## config.mk

```make
export PLATFORM = asap7
export DESIGN_NAME = input_port
export DESIGN_NICKNAME = d
export VERILOG_FILES = /design/src/rtl/cr_io_pkg.sv /design/src/rtl/pin_debounce.sv /design/src/rtl/input_port.sv
export SDC_FILE = /design/constraint.sdc
export NUM_CORES = 1
export LEC_CHECK = 0
export ABC_AREA = 1
export ABC_CLOCK_PERIOD_IN_PS = 760
export BUFFER_PORTS_ARGS = -buffer_cell BUFx2_ASAP7_75t_R
export CORE_UTILIZATION = 25
export CORNER = TC
export DETAILED_ROUTE_END_ITERATION = 8
export GPL_TIMING_DRIVEN = 0
export PLACE_DENSITY = 0.52
export REMOVE_ABC_BUFFERS = 1
export SLEW_MARGIN = 20
export SYNTH_ARGS = -nofsm -noshare
export SYNTH_HDL_FRONTEND = slang
export SYNTH_SLANG_ARGS = --single-unit
```

## constraint.sdc

```tcl
# times in ps, capacitances in fF
create_clock -name i_clk -period 760 [get_ports i_clk]
set_input_delay 152 -clock i_clk [delete_from_list [all_inputs] [get_ports i_clk]]
set_output_delay 152 -clock i_clk [all_outputs]
set_load 2 [all_outputs]
```

## src/rtl/cr_io_pkg.sv

```systemverilog
// Shared constants and bus payload types for the core I/O register blocks.
package cr_io_pkg;

  localparam int unsigned BUS_W      = 16;
  localparam int unsigned DBNC_CNT_W = 16;

  typedef enum logic {
    ADDR_DATA    = 1'b0,
    ADDR_CHANGED = 1'b1
  } addr_e;

  typedef struct packed {
    logic             valid;
    logic [BUS_W-1:0] data;
  } rd_rsp_t;

endpackage

```

## src/rtl/pin_debounce.sv

```systemverilog
// One board pin: synchronizer chain followed by a counter-based debouncer.
// o_update_c pulses on the edge where the stable level is about to change.
module pin_debounce
  import cr_io_pkg::*;
#(
  parameter int unsigned DEBOUNCE_CYCLES = 16000,
  parameter int unsigned SYNC_STAGES     = 2
) (
  input  logic i_clk,
  input  logic i_reset,
  input  logic i_pin,
  output logic o_stable,
  output logic o_update_c
);

  localparam logic [DBNC_CNT_W-1:0] CNT_LAST = DBNC_CNT_W'(DEBOUNCE_CYCLES - 1);

  logic [SYNC_STAGES-1:0] sync_q;
  logic [DBNC_CNT_W-1:0]  cnt_q, cnt_d;
  logic                   stable_q, stable_d;
  logic                   pin_sync;

  assign pin_sync = sync_q[SYNC_STAGES-1];

  always_ff @(posedge i_clk) begin
    if (i_reset) begin
      sync_q   <= '0;
      cnt_q    <= '0;
      stable_q <= 1'b0;
    end else begin
      sync_q   <= {sync_q[SYNC_STAGES-2:0], i_pin};
      cnt_q    <= cnt_d;
      stable_q <= stable_d;
    end
  end

  // Count only while the synchronized level disagrees; any agreement restarts the window.
  always_comb begin
    cnt_d      = '0;
    stable_d   = stable_q;
    o_update_c = 1'b0;
    if (pin_sync != stable_q) begin
      if (cnt_q == CNT_LAST) begin
        stable_d   = pin_sync;
        o_update_c = 1'b1;
      end else begin
        cnt_d = cnt_q + DBNC_CNT_W'(1);
      end
    end
  end

  assign o_stable = stable_q;

endmodule

```

## src/rtl/input_port.sv

```systemverilog
// Debounced input port with DATA / sticky CHANGED registers on a one-cycle read bus.
// Define INPUT_PORT_IRQ_EN to add the o_irq level interrupt output.
module input_port
  import cr_io_pkg::*;
#(
  parameter int unsigned WIDTH           = 8,
  parameter int unsigned DEBOUNCE_CYCLES = 16000,
  parameter int unsigned SYNC_STAGES     = 2
) (
  input  logic             i_clk,
  input  logic             i_reset,
  input  logic [WIDTH-1:0] i_pins,
  input  logic             i_rd,
  input  logic             i_addr,
  output logic [BUS_W-1:0] o_rd_data,
`ifdef INPUT_PORT_IRQ_EN
  output logic             o_rd_valid,
  output logic             o_irq
`else
  output logic             o_rd_valid
`endif
);

  logic [WIDTH-1:0] stable;
  logic [WIDTH-1:0] update_c;
  logic [WIDTH-1:0] changed_q, changed_d;
  logic [WIDTH-1:0] clr_mask_c;
  rd_rsp_t          rsp_q, rsp_d;

  for (genvar g = 0; g < WIDTH; g++) begin : g_pin
    pin_debounce #(
      .DEBOUNCE_CYCLES(DEBOUNCE_CYCLES),
      .SYNC_STAGES    (SYNC_STAGES)
    ) u_pin_debounce (
      .i_clk     (i_clk),
      .i_reset   (i_reset),
      .i_pin     (i_pins[g]),
      .o_stable  (stable[g]),
      .o_update_c(update_c[g])
    );
  end

  always_ff @(posedge i_clk) begin
    if (i_reset) begin
      changed_q <= '0;
      rsp_q     <= '0;
    end else begin
      changed_q <= changed_d;
      rsp_q     <= rsp_d;
    end
  end

  // A CHANGED read clears only the bits it returned; a same-edge update re-sets its bit.
  always_comb begin
    rsp_d      = '0;
    clr_mask_c = '0;
    if (i_rd) begin
      rsp_d.valid = 1'b1;
      if (addr_e'(i_addr) == ADDR_CHANGED) begin
        rsp_d.data = BUS_W'(changed_q);
        clr_mask_c = changed_q;
      end else begin
        rsp_d.data = BUS_W'(stable);
      end
    end
    changed_d = (changed_q & ~clr_mask_c) | update_c;
  end

  assign o_rd_data  = rsp_q.data;
  assign o_rd_valid = rsp_q.valid;

`ifdef INPUT_PORT_IRQ_EN
  logic irq_q;

  always_ff @(posedge i_clk) begin
    if (i_reset) begin
      irq_q <= 1'b0;
    end else begin
      irq_q <= |changed_q;
    end
  end

  assign o_irq = irq_q;
`endif

endmodule

```

## asap7_excerpts/config.mk

```make
# Excerpt of asap7/config.mk
# The design's config.mk overrides what is set with ?=.
export DONT_USE_CELLS          = *x1p*_ASAP7* *xp*_ASAP7*
export DONT_USE_CELLS          += SDF* ICG*
export IO_PLACER_H             ?= M4
export IO_PLACER_V             ?= M5
export PLACE_DENSITY ?= 0.60
export MIN_ROUTING_LAYER       ?= M2
export MIN_CLK_ROUTING_LAYER   ?= M4
export MAX_ROUTING_LAYER       ?= M7
```

## asap7_excerpts/tech.lef

```lef
# Excerpt of asap7/lef/asap7_tech_1x_201209.lef
LAYER M2
  TYPE ROUTING ;
  DIRECTION HORIZONTAL ;
  WIDTH 0.018 ;
  PITCH 0.045 0.036 ;
END M2
LAYER M3
  TYPE ROUTING ;
  DIRECTION VERTICAL ;
  PITCH 0.036 ;
  WIDTH 0.018 ;
END M3
LAYER M4
  TYPE ROUTING ;
  DIRECTION HORIZONTAL ;
  PITCH 0.048 ;
  WIDTH 0.024 ;
END M4
LAYER M5
  TYPE ROUTING ;
  DIRECTION VERTICAL ;
  PITCH 0.048 ;
  WIDTH 0.024 ;
END M5
LAYER M6
  TYPE ROUTING ;
  DIRECTION HORIZONTAL ;
  PITCH 0.064 ;
  WIDTH 0.032 ;
END M6
LAYER M7
  TYPE ROUTING ;
  DIRECTION VERTICAL ;
  PITCH 0.064 ;
  WIDTH 0.032 ;
  TYPE ROUTING ;
  DIRECTION VERTICAL ;
END M7
# Excerpt of asap7/lef/asap7sc7p5t_28_R_1x_220121a.lef
SITE asap7sc7p5t
  CLASS CORE ;
  SIZE 0.054 BY 0.270 ;
END asap7sc7p5t
```

## asap7_excerpts/setRC.tcl

```tcl
# Excerpt of asap7/setRC.tcl
# Resistance in kohm and capacitance in fF, per um of wire. Final timing uses extracted values instead.
set_layer_rc -layer M2 -resistance 4.62311E-02 -capacitance 1.84542E-01
set_layer_rc -layer M3 -resistance 3.63251E-02 -capacitance 1.53955E-01
set_layer_rc -layer M4 -resistance 2.03083E-02 -capacitance 1.89434E-01
set_layer_rc -layer M5 -resistance 1.93005E-02 -capacitance 1.71593E-01
set_layer_rc -layer M6 -resistance 1.18619E-02 -capacitance 1.76146E-01
set_layer_rc -layer M7 -resistance 1.25311E-02 -capacitance 1.47030E-01
set_wire_rc -signal -resistance 3.23151E-02 -capacitance 1.73323E-01
set_wire_rc -clock -resistance 5.13971E-02 -capacitance 1.44549E-01
```

## asap7_excerpts/cells.lib

```liberty
/* Excerpt of the cell library that the flow read, with its values unchanged. It holds, for a
   selection of cell families, the type with the most instances after synthesis (run 1). It also
   covers part of the worst setup path after synthesis (run 1). Delay tables are given for some arcs
   of that path, cut to the rows and columns near its slews and loads. Of an arc's conditions, only
   those that set its delay on the path are kept. All files have the units and conditions of the
   first. Other cells, attributes and tables are omitted. */
/* asap7/lib/NLDM/asap7sc7p5t_AO_RVT_TT_nldm_211120.lib.gz */
library (asap7sc7p5t_AO_RVT_TT_nldm_211120) {
  delay_model : table_lookup;
  capacitive_load_unit (1,ff);
  leakage_power_unit : "1pW";
  time_unit : "1ps";
  voltage_unit : "1V";
  nom_temperature : 25;
  nom_voltage : 0.7;
  operating_conditions (PVT_0P7V_25C) {
    process : 1;
    temperature : 25;
    voltage : 0.7;
  }
  lu_table_template (delay_template_7x7_x1) {
    variable_1 : input_net_transition;
    variable_2 : total_output_net_capacitance;
  }
  cell (AOI21x1_ASAP7_75t_R) {
    area : 0.11664;
    pin (Y) {
      direction : output;
      function : "(!A1 * !B) + (!A2 * !B)";
      max_capacitance : 23.04;
      timing () {
        related_pin : "B";
        timing_sense : negative_unate;
        timing_type : combinational;
        when : "(A1 * !A2)";
        cell_rise (delay_template_7x7_x1) {
          index_1 ("5, 10, 20");
          index_2 ("1.44, 2.88");
          values ( \
            "13.1697, 18.8431", \
            "14.7002, 20.4118", \
            "17.9231, 23.5692" \
          );
        }
      }
    }
    pin (A1) {
      direction : input;
      capacitance : 1.11252;
    }
    pin (A2) {
      direction : input;
      capacitance : 0.963289;
    }
    pin (B) {
      direction : input;
      capacitance : 1.13437;
    }
  }
}
/* asap7/lib/NLDM/asap7sc7p5t_INVBUF_RVT_TT_nldm_220122.lib.gz */
library (asap7sc7p5t_INVBUF_RVT_TT_nldm_211120) {
  lu_table_template (delay_template_7x7_x1) {
    variable_1 : input_net_transition;
    variable_2 : total_output_net_capacitance;
  }
  cell (BUFx3_ASAP7_75t_R) {
    area : 0.08748;
    pin (Y) {
      direction : output;
      function : "A";
      max_capacitance : 92.16;
      timing () {
        related_pin : "A";
        timing_sense : positive_unate;
        timing_type : combinational;
        cell_fall (delay_template_7x7_x1) {
          index_1 ("5, 10");
          index_2 ("2.88, 5.76, 11.52");
          values ( \
            "18.8667, 22.6254, 29.2754", \
            "20.5664, 24.3236, 30.9962" \
          );
        }
      }
    }
    pin (A) {
      direction : input;
      capacitance : 0.62959;
    }
  }
  cell (INVx4_ASAP7_75t_R) {
    area : 0.08748;
    pin (Y) {
      direction : output;
      function : "!A";
      max_capacitance : 184.32;
      timing () {
        related_pin : "A";
        timing_sense : negative_unate;
        timing_type : combinational;
        cell_rise (delay_template_7x7_x1) {
          index_1 ("20, 40");
          index_2 ("5.76, 11.52");
          values ( \
            "14.9496, 20.9625", \
            "20.2065, 28.0286" \
          );
        }
      }
    }
    pin (A) {
      direction : input;
      capacitance : 2.33645;
    }
  }
}
/* asap7/lib/NLDM/asap7sc7p5t_SEQ_RVT_TT_nldm_220123.lib */
library (asap7sc7p5t_SEQ_RVT_TT_nldm_220123) {
  cell (DFFHQNx1_ASAP7_75t_R) {
    area : 0.2916;
    leakage_power () {
      value : 229.737;
    }
    pin (QN) {
      direction : output;
      function : "IQN";
      max_capacitance : 46.08;
    }
    pin (CLK) {
      direction : input;
      capacitance : 0.474736;
    }
    pin (D) {
      direction : input;
      capacitance : 0.558822;
    }
    ff (IQN,IQNN) {
      clocked_on : "CLK";
      next_state : "!D";
    }
  }
}
/* asap7/lib/NLDM/asap7sc7p5t_SIMPLE_RVT_TT_nldm_211120.lib.gz */
library (asap7sc7p5t_SIMPLE_RVT_TT_nldm_211120) {
  lu_table_template (delay_template_7x7_x1) {
    variable_1 : input_net_transition;
    variable_2 : total_output_net_capacitance;
  }
  cell (AND3x1_ASAP7_75t_R) {
    area : 0.08748;
    pin (Y) {
      direction : output;
      function : "(A * B * C)";
      max_capacitance : 46.08;
      timing () {
        related_pin : "A";
        timing_sense : positive_unate;
        timing_type : combinational;
        cell_rise (delay_template_7x7_x1) {
          index_1 ("20, 40");
          index_2 ("0.72, 1.44");
          values ( \
            "26.0651, 29.7847", \
            "30.938, 34.7693" \
          );
        }
      }
    }
    pin (A) {
      direction : input;
      capacitance : 0.589755;
    }
    pin (B) {
      direction : input;
      capacitance : 0.553015;
    }
    pin (C) {
      direction : input;
      capacitance : 0.55229;
    }
  }
  cell (NAND2x1_ASAP7_75t_R) {
    area : 0.08748;
    leakage_power () {
      value : 91.2355;
    }
    pin (Y) {
      direction : output;
      function : "(!A) + (!B)";
      max_capacitance : 46.08;
      timing () {
        related_pin : "A";
        timing_sense : negative_unate;
        timing_type : combinational;
        cell_fall (delay_template_7x7_x1) {
          index_1 ("20, 40");
          index_2 ("0.72, 1.44");
          values ( \
            "10.6367, 13.1409", \
            "13.2224, 16.3091" \
          );
        }
      }
    }
    pin (A) {
      direction : input;
      capacitance : 0.990183;
    }
    pin (B) {
      direction : input;
      capacitance : 0.990331;
    }
  }
  cell (NOR2x1_ASAP7_75t_R) {
    area : 0.08748;
    leakage_power () {
      value : 82.0628;
    }
    pin (Y) {
      direction : output;
      function : "(!A * !B)";
      max_capacitance : 46.08;
    }
    pin (A) {
      direction : input;
      capacitance : 1.00136;
    }
    pin (B) {
      direction : input;
      capacitance : 1.01718;
    }
  }
}
```

# Cells and area after synthesis (run 1), for the excerpt's cell types
# synth_cells_by_type
cell,count,total_area_um2
NOR2x1,191,16.709
DFFHQNx1,169,49.280
NAND2x1,150,13.122
AND3x1,53,4.636
AOI21x1,47,5.482
BUFx3,6,0.525
INVx4,2,0.175
types not in the excerpt (23),404,38.287
all cells,1022,128.217

# Worst setup path after synthesis (run 1), arc by arc
# OpenSTA, ideal clock, no wires.
# synth_launch
kind,input-to-reg
input_arrival_ps,152.0
# synth_arcs
cell,pins,edges,input_transition_ps,fanout,load_fF,arc_delay_ps,out_arrival_ps
BUFx3,A to Y,fall to fall,0.0,8,8.04,23.5,175.5
INVx4,A to Y,fall to rise,22.4,8,7.63,17.6,193.2
BUFx6f,A to Y,rise to rise,21.8,10,10.79,26.3,219.4
NAND2x1,A to Y,rise to fall,20.2,1,1.13,12.1,231.5
AOI21x1,B to Y,fall to rise,12.6,4,2.83,21.0,252.6
BUFx3,A to Y,rise to rise,33.4,10,5.58,30.3,282.9
AND3x1,A to Y,rise to rise,20.9,1,0.56,25.5,308.3
# synth_path_end
t_arrival_ps,308.3
required_time_ps,739.7
path_slack_ps,431.4

==> impl_metrics.tcl, run 1 <==
set metrics [dict create \
    dpl_worst_slack_ps 307.1 \
    start_util_pct 25.35 \
    drc 0 \
    status "finished, final reports clean" \
    rows 83 \
    wl_m2_um 893 \
    grt.overflow.total 0 \
    slew_violations 0 \
    reg2reg_depth 6 \
    core_area_um2 505.8 \
    syn_area_per_cell_um2 0.1255 \
    cts_buffer_depth 2 \
    fin_hold_ws_ps 43.84 \
    max_slew_margin_pct 60.97 \
    first_pass_iters 4 \
    worst_slew_pin_slew_ps 124.9 \
    place.gp.congestion 0.5080 \
    rrSetupSlack_ps 465 \
    syn_to_final_growth_pct 10.35 \
    post-cts-setup-buffers 0 \
    drt_wl_total_mm 1.922 \
    fin_worst_skew_ps 7.042 \
    final_nets 1054 \
    dr_total_vias 7298 \
    die_x_um 24.65 \
    min_to "g_pin[6].u_pin_debounce.sync_q[1]" \
    layout-drive-gt1-share_pct 19.05 \
    htreeDepth 4 \
    peakVddDrop_v 0.001694 \
    syn_area_um2 128.2 \
    worstReg2RegEnd "g_pin[6].u_pin_debounce.cnt_q[14]" \
    grt_pass1_wl_mm 3.311 \
    grt_start_max_net_pins 27 \
    first_iter_violations 113 \
    die-area_um2 607.4 \
    hold_depth 1 \
    p_total_uw 626.7 \
    vias_per_cell 5.977 \
    io_pins 29 \
    clk_latency_ps 82 \
    drtAntennaViolNets 0 \
    wl_m4_um 81 \
    hold_class "reg2reg" \
    cp.arrival_ps 432 \
    crit_type "in2reg" \
    synth_seq_cells 169 \
    cts_num_sinks 169 \
    cts_buffers 17 \
    ctsResizeCount 0 \
    die-height_um 24.65 \
    grt_pass1_vias 7346 \
    start_kind "input port" \
    wl_per_cell_um 1.574 \
    cts-hold-fix-buffers 0 \
    synthArstFlopShare_pct 0 \
    final.setup.worst_slack_ps 392.8 \
    wl_m3_um 911 \
    crit_fanout 26 \
    ys.flop_type "DFFHQNx1" \
    yosysUniqueCellTypes 30 \
    cts.clk_slew.worst_paths_ps 14 \
    cts-root-buf "BUFx8" \
    worstHoldStart "g_pin[6].u_pin_debounce.sync_q[0]" \
    r2r_start "g_pin[6].u_pin_debounce.cnt_q[0]" \
    finalCritPeriodShare_pct 48.31 \
    hold_violations 0 \
    post-route-min-period_ps 367.2 \
    grtUsageTotal_pct 4.127 \
    power.density_nw_per_um2 4430 \
    setup_viol 0 \
    post-dp-hpwl_mm 1.415 \
    leakage_uw 0.1187 \
    setup_tns_ps 0 \
    io_buffers 20 \
    maxClockFrequency_ghz 2.724 \
    endpoint_kind "flip-flop" \
    yosys_warnings 1 \
    critPathRequiredTime_ps 825 \
    rsz0062_at_grt "no" \
    postSynthCellCount 1022 \
    maxCapViolCount 0 \
    cts_tree "done" \
    ys_seq_area_share_pct 38.44 \
    diodes 0 \
]
state kept, by name (all words and copies together), names as in the netlist:
name / count
o_rd_data: 8
o_rd_valid: 1
g_pin.u_pin_debounce.cnt_q: 128
changed_q: 8
g_pin.u_pin_debounce.sync_q: 16
g_pin.u_pin_debounce.o_stable: 8
cells in the final DEF, fill, tap and decap left out, types with 2 or more instances in the layout:
| cell | n |
|---|---|
| AND2x2 | 74 |
| AND3x1 | 53 |
| AND4x1 | 8 |
| AO21x1 | 25 |
| AOI21x1 | 47 |
| BUFx10 | 3 |
| BUFx16f | 16 |
| BUFx2 | 21 |
| BUFx24 | 4 |
| DFFHQNx1 | 169 |
| INVx1 | 120 |
| INVx3 | 2 |
| INVx4 | 2 |
| INVx6 | 2 |
| NAND2x1 | 150 |
| NAND2x2 | 5 |
| NAND3x1 | 34 |
| NOR2x1 | 191 |
| NOR2x2 | 6 |
| NOR3x1 | 12 |
| OA211x2 | 8 |
| OA21x2 | 12 |
| OAI21x1 | 28 |
| OR3x1 | 8 |
| TIELOx1 | 8 |
| XNOR2x2 | 10 |
| XOR2x2 | 28 |
how the worst max path moves through the flow:
stage          startpoint                                end  slack [ps]  cells after the start
2_1_floorplan     i_reset  g_pin[3].u_pin_debounce.cnt_q[11]         444                      5
3_3_place_gp      i_reset  g_pin[3].u_pin_debounce.cnt_q[13]         308                      6
3_5_place_dp      i_reset  g_pin[3].u_pin_debounce.cnt_q[13]         307                      6
4_1_cts           i_reset  g_pin[1].u_pin_debounce.cnt_q[15]         391                      6
5_1_grt           i_reset  g_pin[3].u_pin_debounce.cnt_q[11]         373                      6
6_report          i_reset   g_pin[2].u_pin_debounce.cnt_q[7]         393                      6
cell usage after synthesis, types with 2 or more instances:
cell	n	area, um^2
BUFx3	6	0.5249
OA21x2	12	1.225
OR3x1	8	0.6998
AOI21x1	47	5.482
NAND2x2	5	0.7290
DFFHQNx1	169	49.28
OAI21x1	28	3.266
NAND2x1	150	13.12
NAND3x1	34	5.453
AND2x2	74	6.474
AND3x1	53	4.636
NOR2x2	6	0.8748
AND4x1	8	0.8165
XOR2x2	28	4.491
NOR3x1	12	1.925
XNOR2x2	10	1.604
NOR2x1	191	16.71
INVx1	120	5.249
BUFx2	18	1.312
OA211x2	8	0.9331
AO21x1	25	2.187
INVx4	2	0.1750
area by class of cell:
class | instances | area [um^2]
tap | 166 | 4.841
sequential | 169 | 49.28
timing repair buffer | 20 | 1.458
inverter | 123 | 5.482
fill | 2262 | 364.4
multi-input combinational | 703 | 71.17
clock inverter | 6 | 1.050
tie | 8 | 0.3499
clock buffer | 26 | 7.859
stage by stage:
stage / utilization (%) / cell area, um^2 / cells
after CTS: 27.97 / 141.5 / 1221
after global routing: 27.97 / 141.5 / 1221
after global placement: 26.21 / 132.6 / 1189
after floorplan: - / 126.3 / 1003
final: 27.97 / 141.5 / 1221
after detailed placement: 26.21 / 132.6 / 1189
critical path, cell delays in order:
cell	delay, ps
BUFx2	52
INVx4	59
NAND2x1	34
AOI21x1	36
INVx1	55
NOR2x1	24
per-layer routing:
metal | up-vias | global-route usage (%) | part of all wire (%)
M1 | 3216 | - | -
M4 | 37 | 1.522 | 4.2
M7 | - | 0 | 0
M3 | 115 | 7.887 | 47
M2 | 3930 | 9.556 | 46
M5 | 0 | 1.230 | 1.9
M6 | 0 | 0 | 0
power by group:
group	total, uW	internal, uW	switching, uW
Clock	346	226	120
Sequential	268	267	1.16
Combinational	12.4	4.22	8.09
cells by family after synthesis:
logic type / Yosys count / synth area share, %
buffers and inverters: 149 / 6.027
xor gates and xnor gates: 38 / 4.753
DFF: 169 / 38.44
other: 1 / 0.03411
and+or+nand+nor: 544 / 40.36
AOI/OAI and AO/OA: 121 / 10.39
(Power assumes the default switching activity.)
==> run 2: changes to the inputs <==
Settings changed: ABC_CLOCK_PERIOD_IN_PS 760 to 320, PLACE_DENSITY 0.52 to 0.54.
Clock period 760 ps to 320 ps, I/O delays scaled along.
==> impl_metrics.tcl, run 2 (synthesis gave the netlist of run 1 again) <==
set metrics [dict create \
    status "finished, final reports clean" \
    start_kind "flip-flop" \
    top_register "g_pin.u_pin_debounce.cnt_q" \
    syn_to_final_growth_pct 9.609 \
    maxClockFrequency_ghz 3.413 \
    maxCapViolCount 0 \
    cts_buffers 17 \
    finalCritPeriodShare_pct 91.56 \
    cp_slowest_stage_delay_ps 65 \
    slowest_stage "DFFHQNx1" \
    grt.overflow.total 0 \
    cts_buffer_depth 2 \
    vias_per_cell 5.945 \
    post-dp-hpwl_mm 1.403 \
    p_seq_share_pct 46.3 \
    rows 83 \
    path_cells "NOR2x1, NAND2x1, NOR2x1, AOI21x1, INVx1, AOI21x1" \
    mostFrequentLayoutCells "191 x NOR2x1, 169 x DFFHQNx1, 150 x NAND2x1, 120 x INVx1, 74 x AND2x2" \
    place_inst 1189 \
    ctsResizeCount 0 \
    leakage_uw 0.1168 \
    worst_slew_pin_slew_ps 123.6 \
    first_pass_iters 4 \
    start_util_pct 25.35 \
    endpoint_kind "flip-flop" \
    cp.arrival_ps 353 \
    fin_worst_skew_ps 6.992 \
    core_area_um2 505.8 \
    crit_type "reg2reg" \
    slew_violations 0 \
    cts-root-buf "BUFx8" \
    die-height_um 24.65 \
    io_pins 29 \
    clk_latency_ps 79 \
    hold_violations 0 \
    largestRegisters "g_pin.u_pin_debounce.cnt_q (128), g_pin.u_pin_debounce.sync_q (16)" \
    grt_pass1_wl_mm 3.195 \
    drtAntennaViolNets 0 \
    p_int_uw 1058 \
    die_x_um 24.65 \
    wl_per_cell_um 1.529 \
    cts_tree "done" \
    cts.clk_slew.worst_paths_ps 15 \
    power.density_nw_per_um2 9785 \
    io_buffers 20 \
    largest_reg_flops 128 \
    stdcell_count 1226 \
    swShare_pct 23.04 \
    post-route-min-period_ps 293.0 \
    rsz0062_at_grt "no" \
    crit_fanout 11 \
    drc 0 \
    cts-hold-fix-buffers 4 \
    htreeDepth 4 \
    setup_viol 0 \
    critPathRequiredTime_ps 380 \
    layout-drive-gt1-share_pct 19.43 \
    final_common_cell "NOR2x1" \
    nFillCells 2190 \
    p_clk_share_pct 51.5 \
    switchingPower_uw 316.8 \
    pwr-share-comb_pct 2.2 \
    grt_pass1_vias 7159 \
    die-area_um2 607.4 \
    peakVddDrop_v 0.005635 \
    post-cts-setup-buffers 0 \
    place.gp.congestion 0.5093 \
    final_nets 1059 \
    grt_start_max_net_pins 27 \
    hold_class "in2reg" \
    max_slew_margin_pct 61.38 \
    p_total_uw 1375 \
    dr_total_vias 7288 \
    cts_num_sinks 169 \
    grtUsageTotal_pct 3.972 \
    diodes 0 \
    drt_wl_total_mm 1.875 \
    first_iter_violations 83 \
]
-- run 2: cell count changes in the layout (fill, tap and decap cells not counted), sizes merged --
cell / delta
BUF: -1
INV: +6
-- run 2: power by group through the flow --
stage	logic [uW]	registers, uW	clock network [uW]
floorplan	20.1	654	0
finish	30.1	636	709
detailed placement	29.7	655	0
global placement	29.7	655	0
global route	32.4	635	746
CTS	30.6	637	723
-- run 2: worst paths after layout --
kind | startpoint | end | slack (ps) | cells after the start
worst min-delay path | i_pins[2] | g_pin[2].u_pin_debounce.sync_q[0] | 8 | 2
worst min register to register | g_pin[2].u_pin_debounce.sync_q[0] | g_pin[2].u_pin_debounce.sync_q[1] | 46 | 1
worst max-delay path | g_pin[2].u_pin_debounce.cnt_q[12] | g_pin[2].u_pin_debounce.cnt_q[8] | 27 | 6
worst max register to register | g_pin[2].u_pin_debounce.cnt_q[12] | g_pin[2].u_pin_debounce.cnt_q[8] | 27 | 6
-- run 2: final cells by class --
class	instances	area, um^2	area share [%]
multi-input combinational	703	71.17	50.64
sequential	169	49.28	35.07
clock buffer	20	5.890	4.191
inverter	123	5.482	3.901
tap	166	4.841	3.444
timing repair buffer	25	1.823	1.297
clock inverter	12	1.706	1.214
tie	8	0.3499	0.2490
-- run 2: metal layers --
metal	vias up	routed length, um	track usage [%]
M7	-	0	0
M3	134	876	7.444
M1	3226	-	-
M6	0	0	0
M4	31	82	1.351
M5	0	40	1.124
M2	3897	876	9.520
-- run 2: worst max-delay path, delay by kind of cell, from the launching register on --
family          cells  cell delay, ps
flops               1              65
buf+inv             1              56
compound gates      2              68
simple gates        3              80
-- run 2: metrics by stage --
step	TNS [ps]	cell area (um^2)	hold slack, ps	setup WS, ps	utilization [%]
after floorplan	0	126.3	47.69	56.37	-
after detailed placement	-1673	132.6	49.52	-42.93	26.21
after global placement	-1575	132.6	49.54	-41.68	26.21
after CTS	0	140.5	0.08411	22.24	27.77
after global routing	0	140.5	4.149	8.097	27.78
final	0	140.5	8.405	27.01	27.78
==> run 3: changes to the inputs <==
Settings changed: ABC_AREA 1 to 0.
==> impl_metrics.tcl, run 3 <==
set metrics [dict create \
    ys.flop_type "DFFHQNx1" \
    reg2reg_depth 4 \
    drc 0 \
    postSynthCellCount 735 \
    clk_latency_ps 85 \
    rows 75 \
    pwr-share-comb_pct 2.1 \
    post-dp-hpwl_mm 1.021 \
    core_area_um2 412.3 \
    first_iter_violations 128 \
    io_pins 29 \
    nFillCells 1762 \
    synth_most_common_cell "DFFHQNx1" \
    synth_seq_cells 169 \
    cts_tree "done" \
    cts.clk_slew.worst_paths_ps 17 \
    maxCapViolCount 0 \
    fin_hold_ws_ps 14.24 \
    cts-root-buf "BUFx4" \
    cp_slowest_stage_delay_ps 78 \
    crit_top_cell "OR5x1" \
    ys_seq_area_share_pct 47.27 \
    endpoint_kind "flip-flop" \
    swShare_pct 19.94 \
    multiInputGateArea_um2 50.14 \
    status "finished, final reports clean" \
    final_common_cell "DFFHQNx1" \
    finalCritPeriodShare_pct 96.30 \
    rsz0062_at_grt "no" \
    switchingPower_uw 257.7 \
    mostFrequentLayoutCells "169 x DFFHQNx1, 75 x AND3x1, 65 x NAND2x1, 53 x OR3x1, 50 x OAI21x1" \
    synthTopCellsByCount "169 x DFFHQNx1, 75 x AND3x1, 65 x NAND2x1" \
    die-area_um2 502.7 \
    die-height_um 22.42 \
    post-route-min-period_ps 308.2 \
    hold_class "in2reg" \
    grt.overflow.total 0 \
    start_kind "flip-flop" \
    final.setup.worst_slack_ps 11.84 \
    slowest_stage "OR5x1" \
    synth_top_area_share_pct 47.27 \
    place.gp.congestion 0.5142 \
    slew_violations 0 \
    p_clk_share_pct 48.8 \
    place_inst 870 \
    die_x_um 22.42 \
    largest_reg_flops 128 \
    cts_num_sinks 169 \
    worst_slew_pin_slew_ps 154.8 \
    cts_buffers 17 \
    first_pass_iters 2 \
    io_buffers 20 \
    fin_worst_skew_ps 5.496 \
    grt_pass1_vias 5570 \
    synthArstFlopShare_pct 0 \
    leakage_uw 0.1021 \
    setup_tns_ps 0 \
    cts_buffer_depth 2 \
    htreeDepth 4 \
    vias_per_cell 6.552 \
    top_register "g_pin.u_pin_debounce.cnt_q" \
    grtUsageTotal_pct 3.796 \
    final_nets 759 \
    hold_depth 3 \
    synth_area_leaders "DFFHQNx1 47%, AND3x1 6.3%, OAI21x1 5.6%" \
    min_to "changed_q[1]" \
    drt_wl_total_mm 1.517 \
    diodes 0 \
    seqCellArea_um2 49.28 \
    hold_violations 0 \
    syn_to_final_growth_pct 9.173 \
    yosysTopAreaCell "DFFHQNx1" \
    worstHoldStart "i_rd" \
    yosysUniqueCellTypes 29 \
    p_int_uw 1035 \
    start_util_pct 25.29 \
    cp.arrival_ps 386 \
    r2r_start "g_pin[7].u_pin_debounce.cnt_q[0]" \
    rrSetupSlack_ps 12 \
    syn_area_per_cell_um2 0.1419 \
    peakVddDrop_v 0.004686 \
    power.density_nw_per_um2 11360 \
    critPathRequiredTime_ps 398 \
    crit_fanout 12 \
    layout-drive-gt1-share_pct 28.10 \
    max_slew_margin_pct 51.62 \
    postLayoutCoreUtil_pct 27.61 \
    wl_per_cell_um 1.671 \
    dpl_worst_slack_ps -65.67 \
    largestRegisters "g_pin.u_pin_debounce.cnt_q (128), g_pin.u_pin_debounce.sync_q (16)" \
    grt_start_max_net_pins 21 \
    path_cells "OR5x1, OR5x1, OA21x2, OA211x2" \
    drtAntennaViolNets 0 \
    dr_total_vias 5949 \
    setup_viol 0 \
    crit_type "reg2reg" \
    syn_area_um2 104.3 \
    grt_pass1_wl_mm 2.550 \
    maxClockFrequency_ghz 3.245 \
    stdcell_count 908 \
    yosys_warnings 1 \
    worstReg2RegEnd "g_pin[7].u_pin_debounce.cnt_q[13]" \
    p_seq_share_pct 49.0 \
]
==> run 3: cell count changes in the layout (fill, tap and decap cells not counted), sizes merged, moves of 22 or more <==
cell,previous run,this run
NAND3,34,0
AND2,74,48
AND3,53,81
AOI21,47,2
INV,133,37
NOR2,197,23
OR3,8,53
NAND2,155,65
OR2,1,27
OAI21,28,50
OR4,2,34
OR5,0,23
==> run 3: what timing repair did <==
item,in CTS,in global routing
hold endpoints to repair,8,0
hold buffers,8,0
endpoints found under the setup margin,0,10
setup buffers,0,0
gates resized for setup,0,2
==> run 3: critical path, delay by kind of cell (launching register included) <==
kind	cells	cell delay [ps]
AO/OA/AOI/OAI	2	89
flip-flops	1	68
AND/OR/NAND/NOR	2	142
==> run 3: cell type report <==
type,count,share of cell area (%)
clock inverters,5,0.3843
tie cells,8,0.3074
multi-input cells,491,44.05
well taps,150,3.843
repair buffers,28,1.793
inverters,32,1.230
flip-flops and latches,169,43.29
clock buffers,25,5.098
==> run 3: through the flow <==
step	cell area, um^2	power [uW]
6_report	113.8	1293
3_3_place_gp	107.0	681.7
4_1_cts	113.8	1305
5_1_grt	113.8	1325
2_1_floorplan	101.1	671.7
3_5_place_dp	107.0	681.7
==> run 3: worst max-delay path by stage <==
stage | start | cells past startpoint | slack, ps | endpoint
finish | g_pin[7].u_pin_debounce.cnt_q[0] | 4 | 12 | g_pin[7].u_pin_debounce.cnt_q[13]
global route | g_pin[7].u_pin_debounce.cnt_q[0] | 4 | 3 | g_pin[7].u_pin_debounce.cnt_q[12]
CTS | g_pin[6].u_pin_debounce.cnt_q[0] | 4 | 4 | g_pin[6].u_pin_debounce.cnt_q[1]
detailed placement | i_reset | 5 | -66 | g_pin[6].u_pin_debounce.cnt_q[15]
global placement | i_reset | 5 | -66 | g_pin[6].u_pin_debounce.cnt_q[15]
floorplan | g_pin[6].u_pin_debounce.cnt_q[0] | 4 | 32 | g_pin[6].u_pin_debounce.cnt_q[12]
==> run 3: cell families (layout without fill, tap and decap cells) <==
logic type	after synthesis	in the layout	share of synthesized area, %
buf+inv	74	90	4.629
xor+xnor	36	36	5.538
simple gates	358	358	31.69
other cells	1	8	0.04195
compound gates	97	97	10.84
flops	169	169	47.27
==> run 3: layer usage <==
| layer | vias to the layer above | wire length [um] | GRT usage [%] |
|---|---|---|---|
| M1 | 2559 | - | - |
| M2 | 3239 | 743 | 9.484 |
| M3 | 127 | 674 | 6.639 |
| M4 | 24 | 71 | 1.536 |
| M5 | 0 | 28 | 1.053 |
| M6 | 0 | 0 | 0 |
| M7 | - | 0 | 0 |
==> run 3: power groups by stage <==
stage	Clock (uW)	Sequential, uW	Combinational, uW
after floorplan	0	655	17.1
after global placement	0	655	26.6
after detailed placement	0	655	26.6
after CTS	642	634	28.4
after global routing	663	632	29.9
final	631	634	27.8
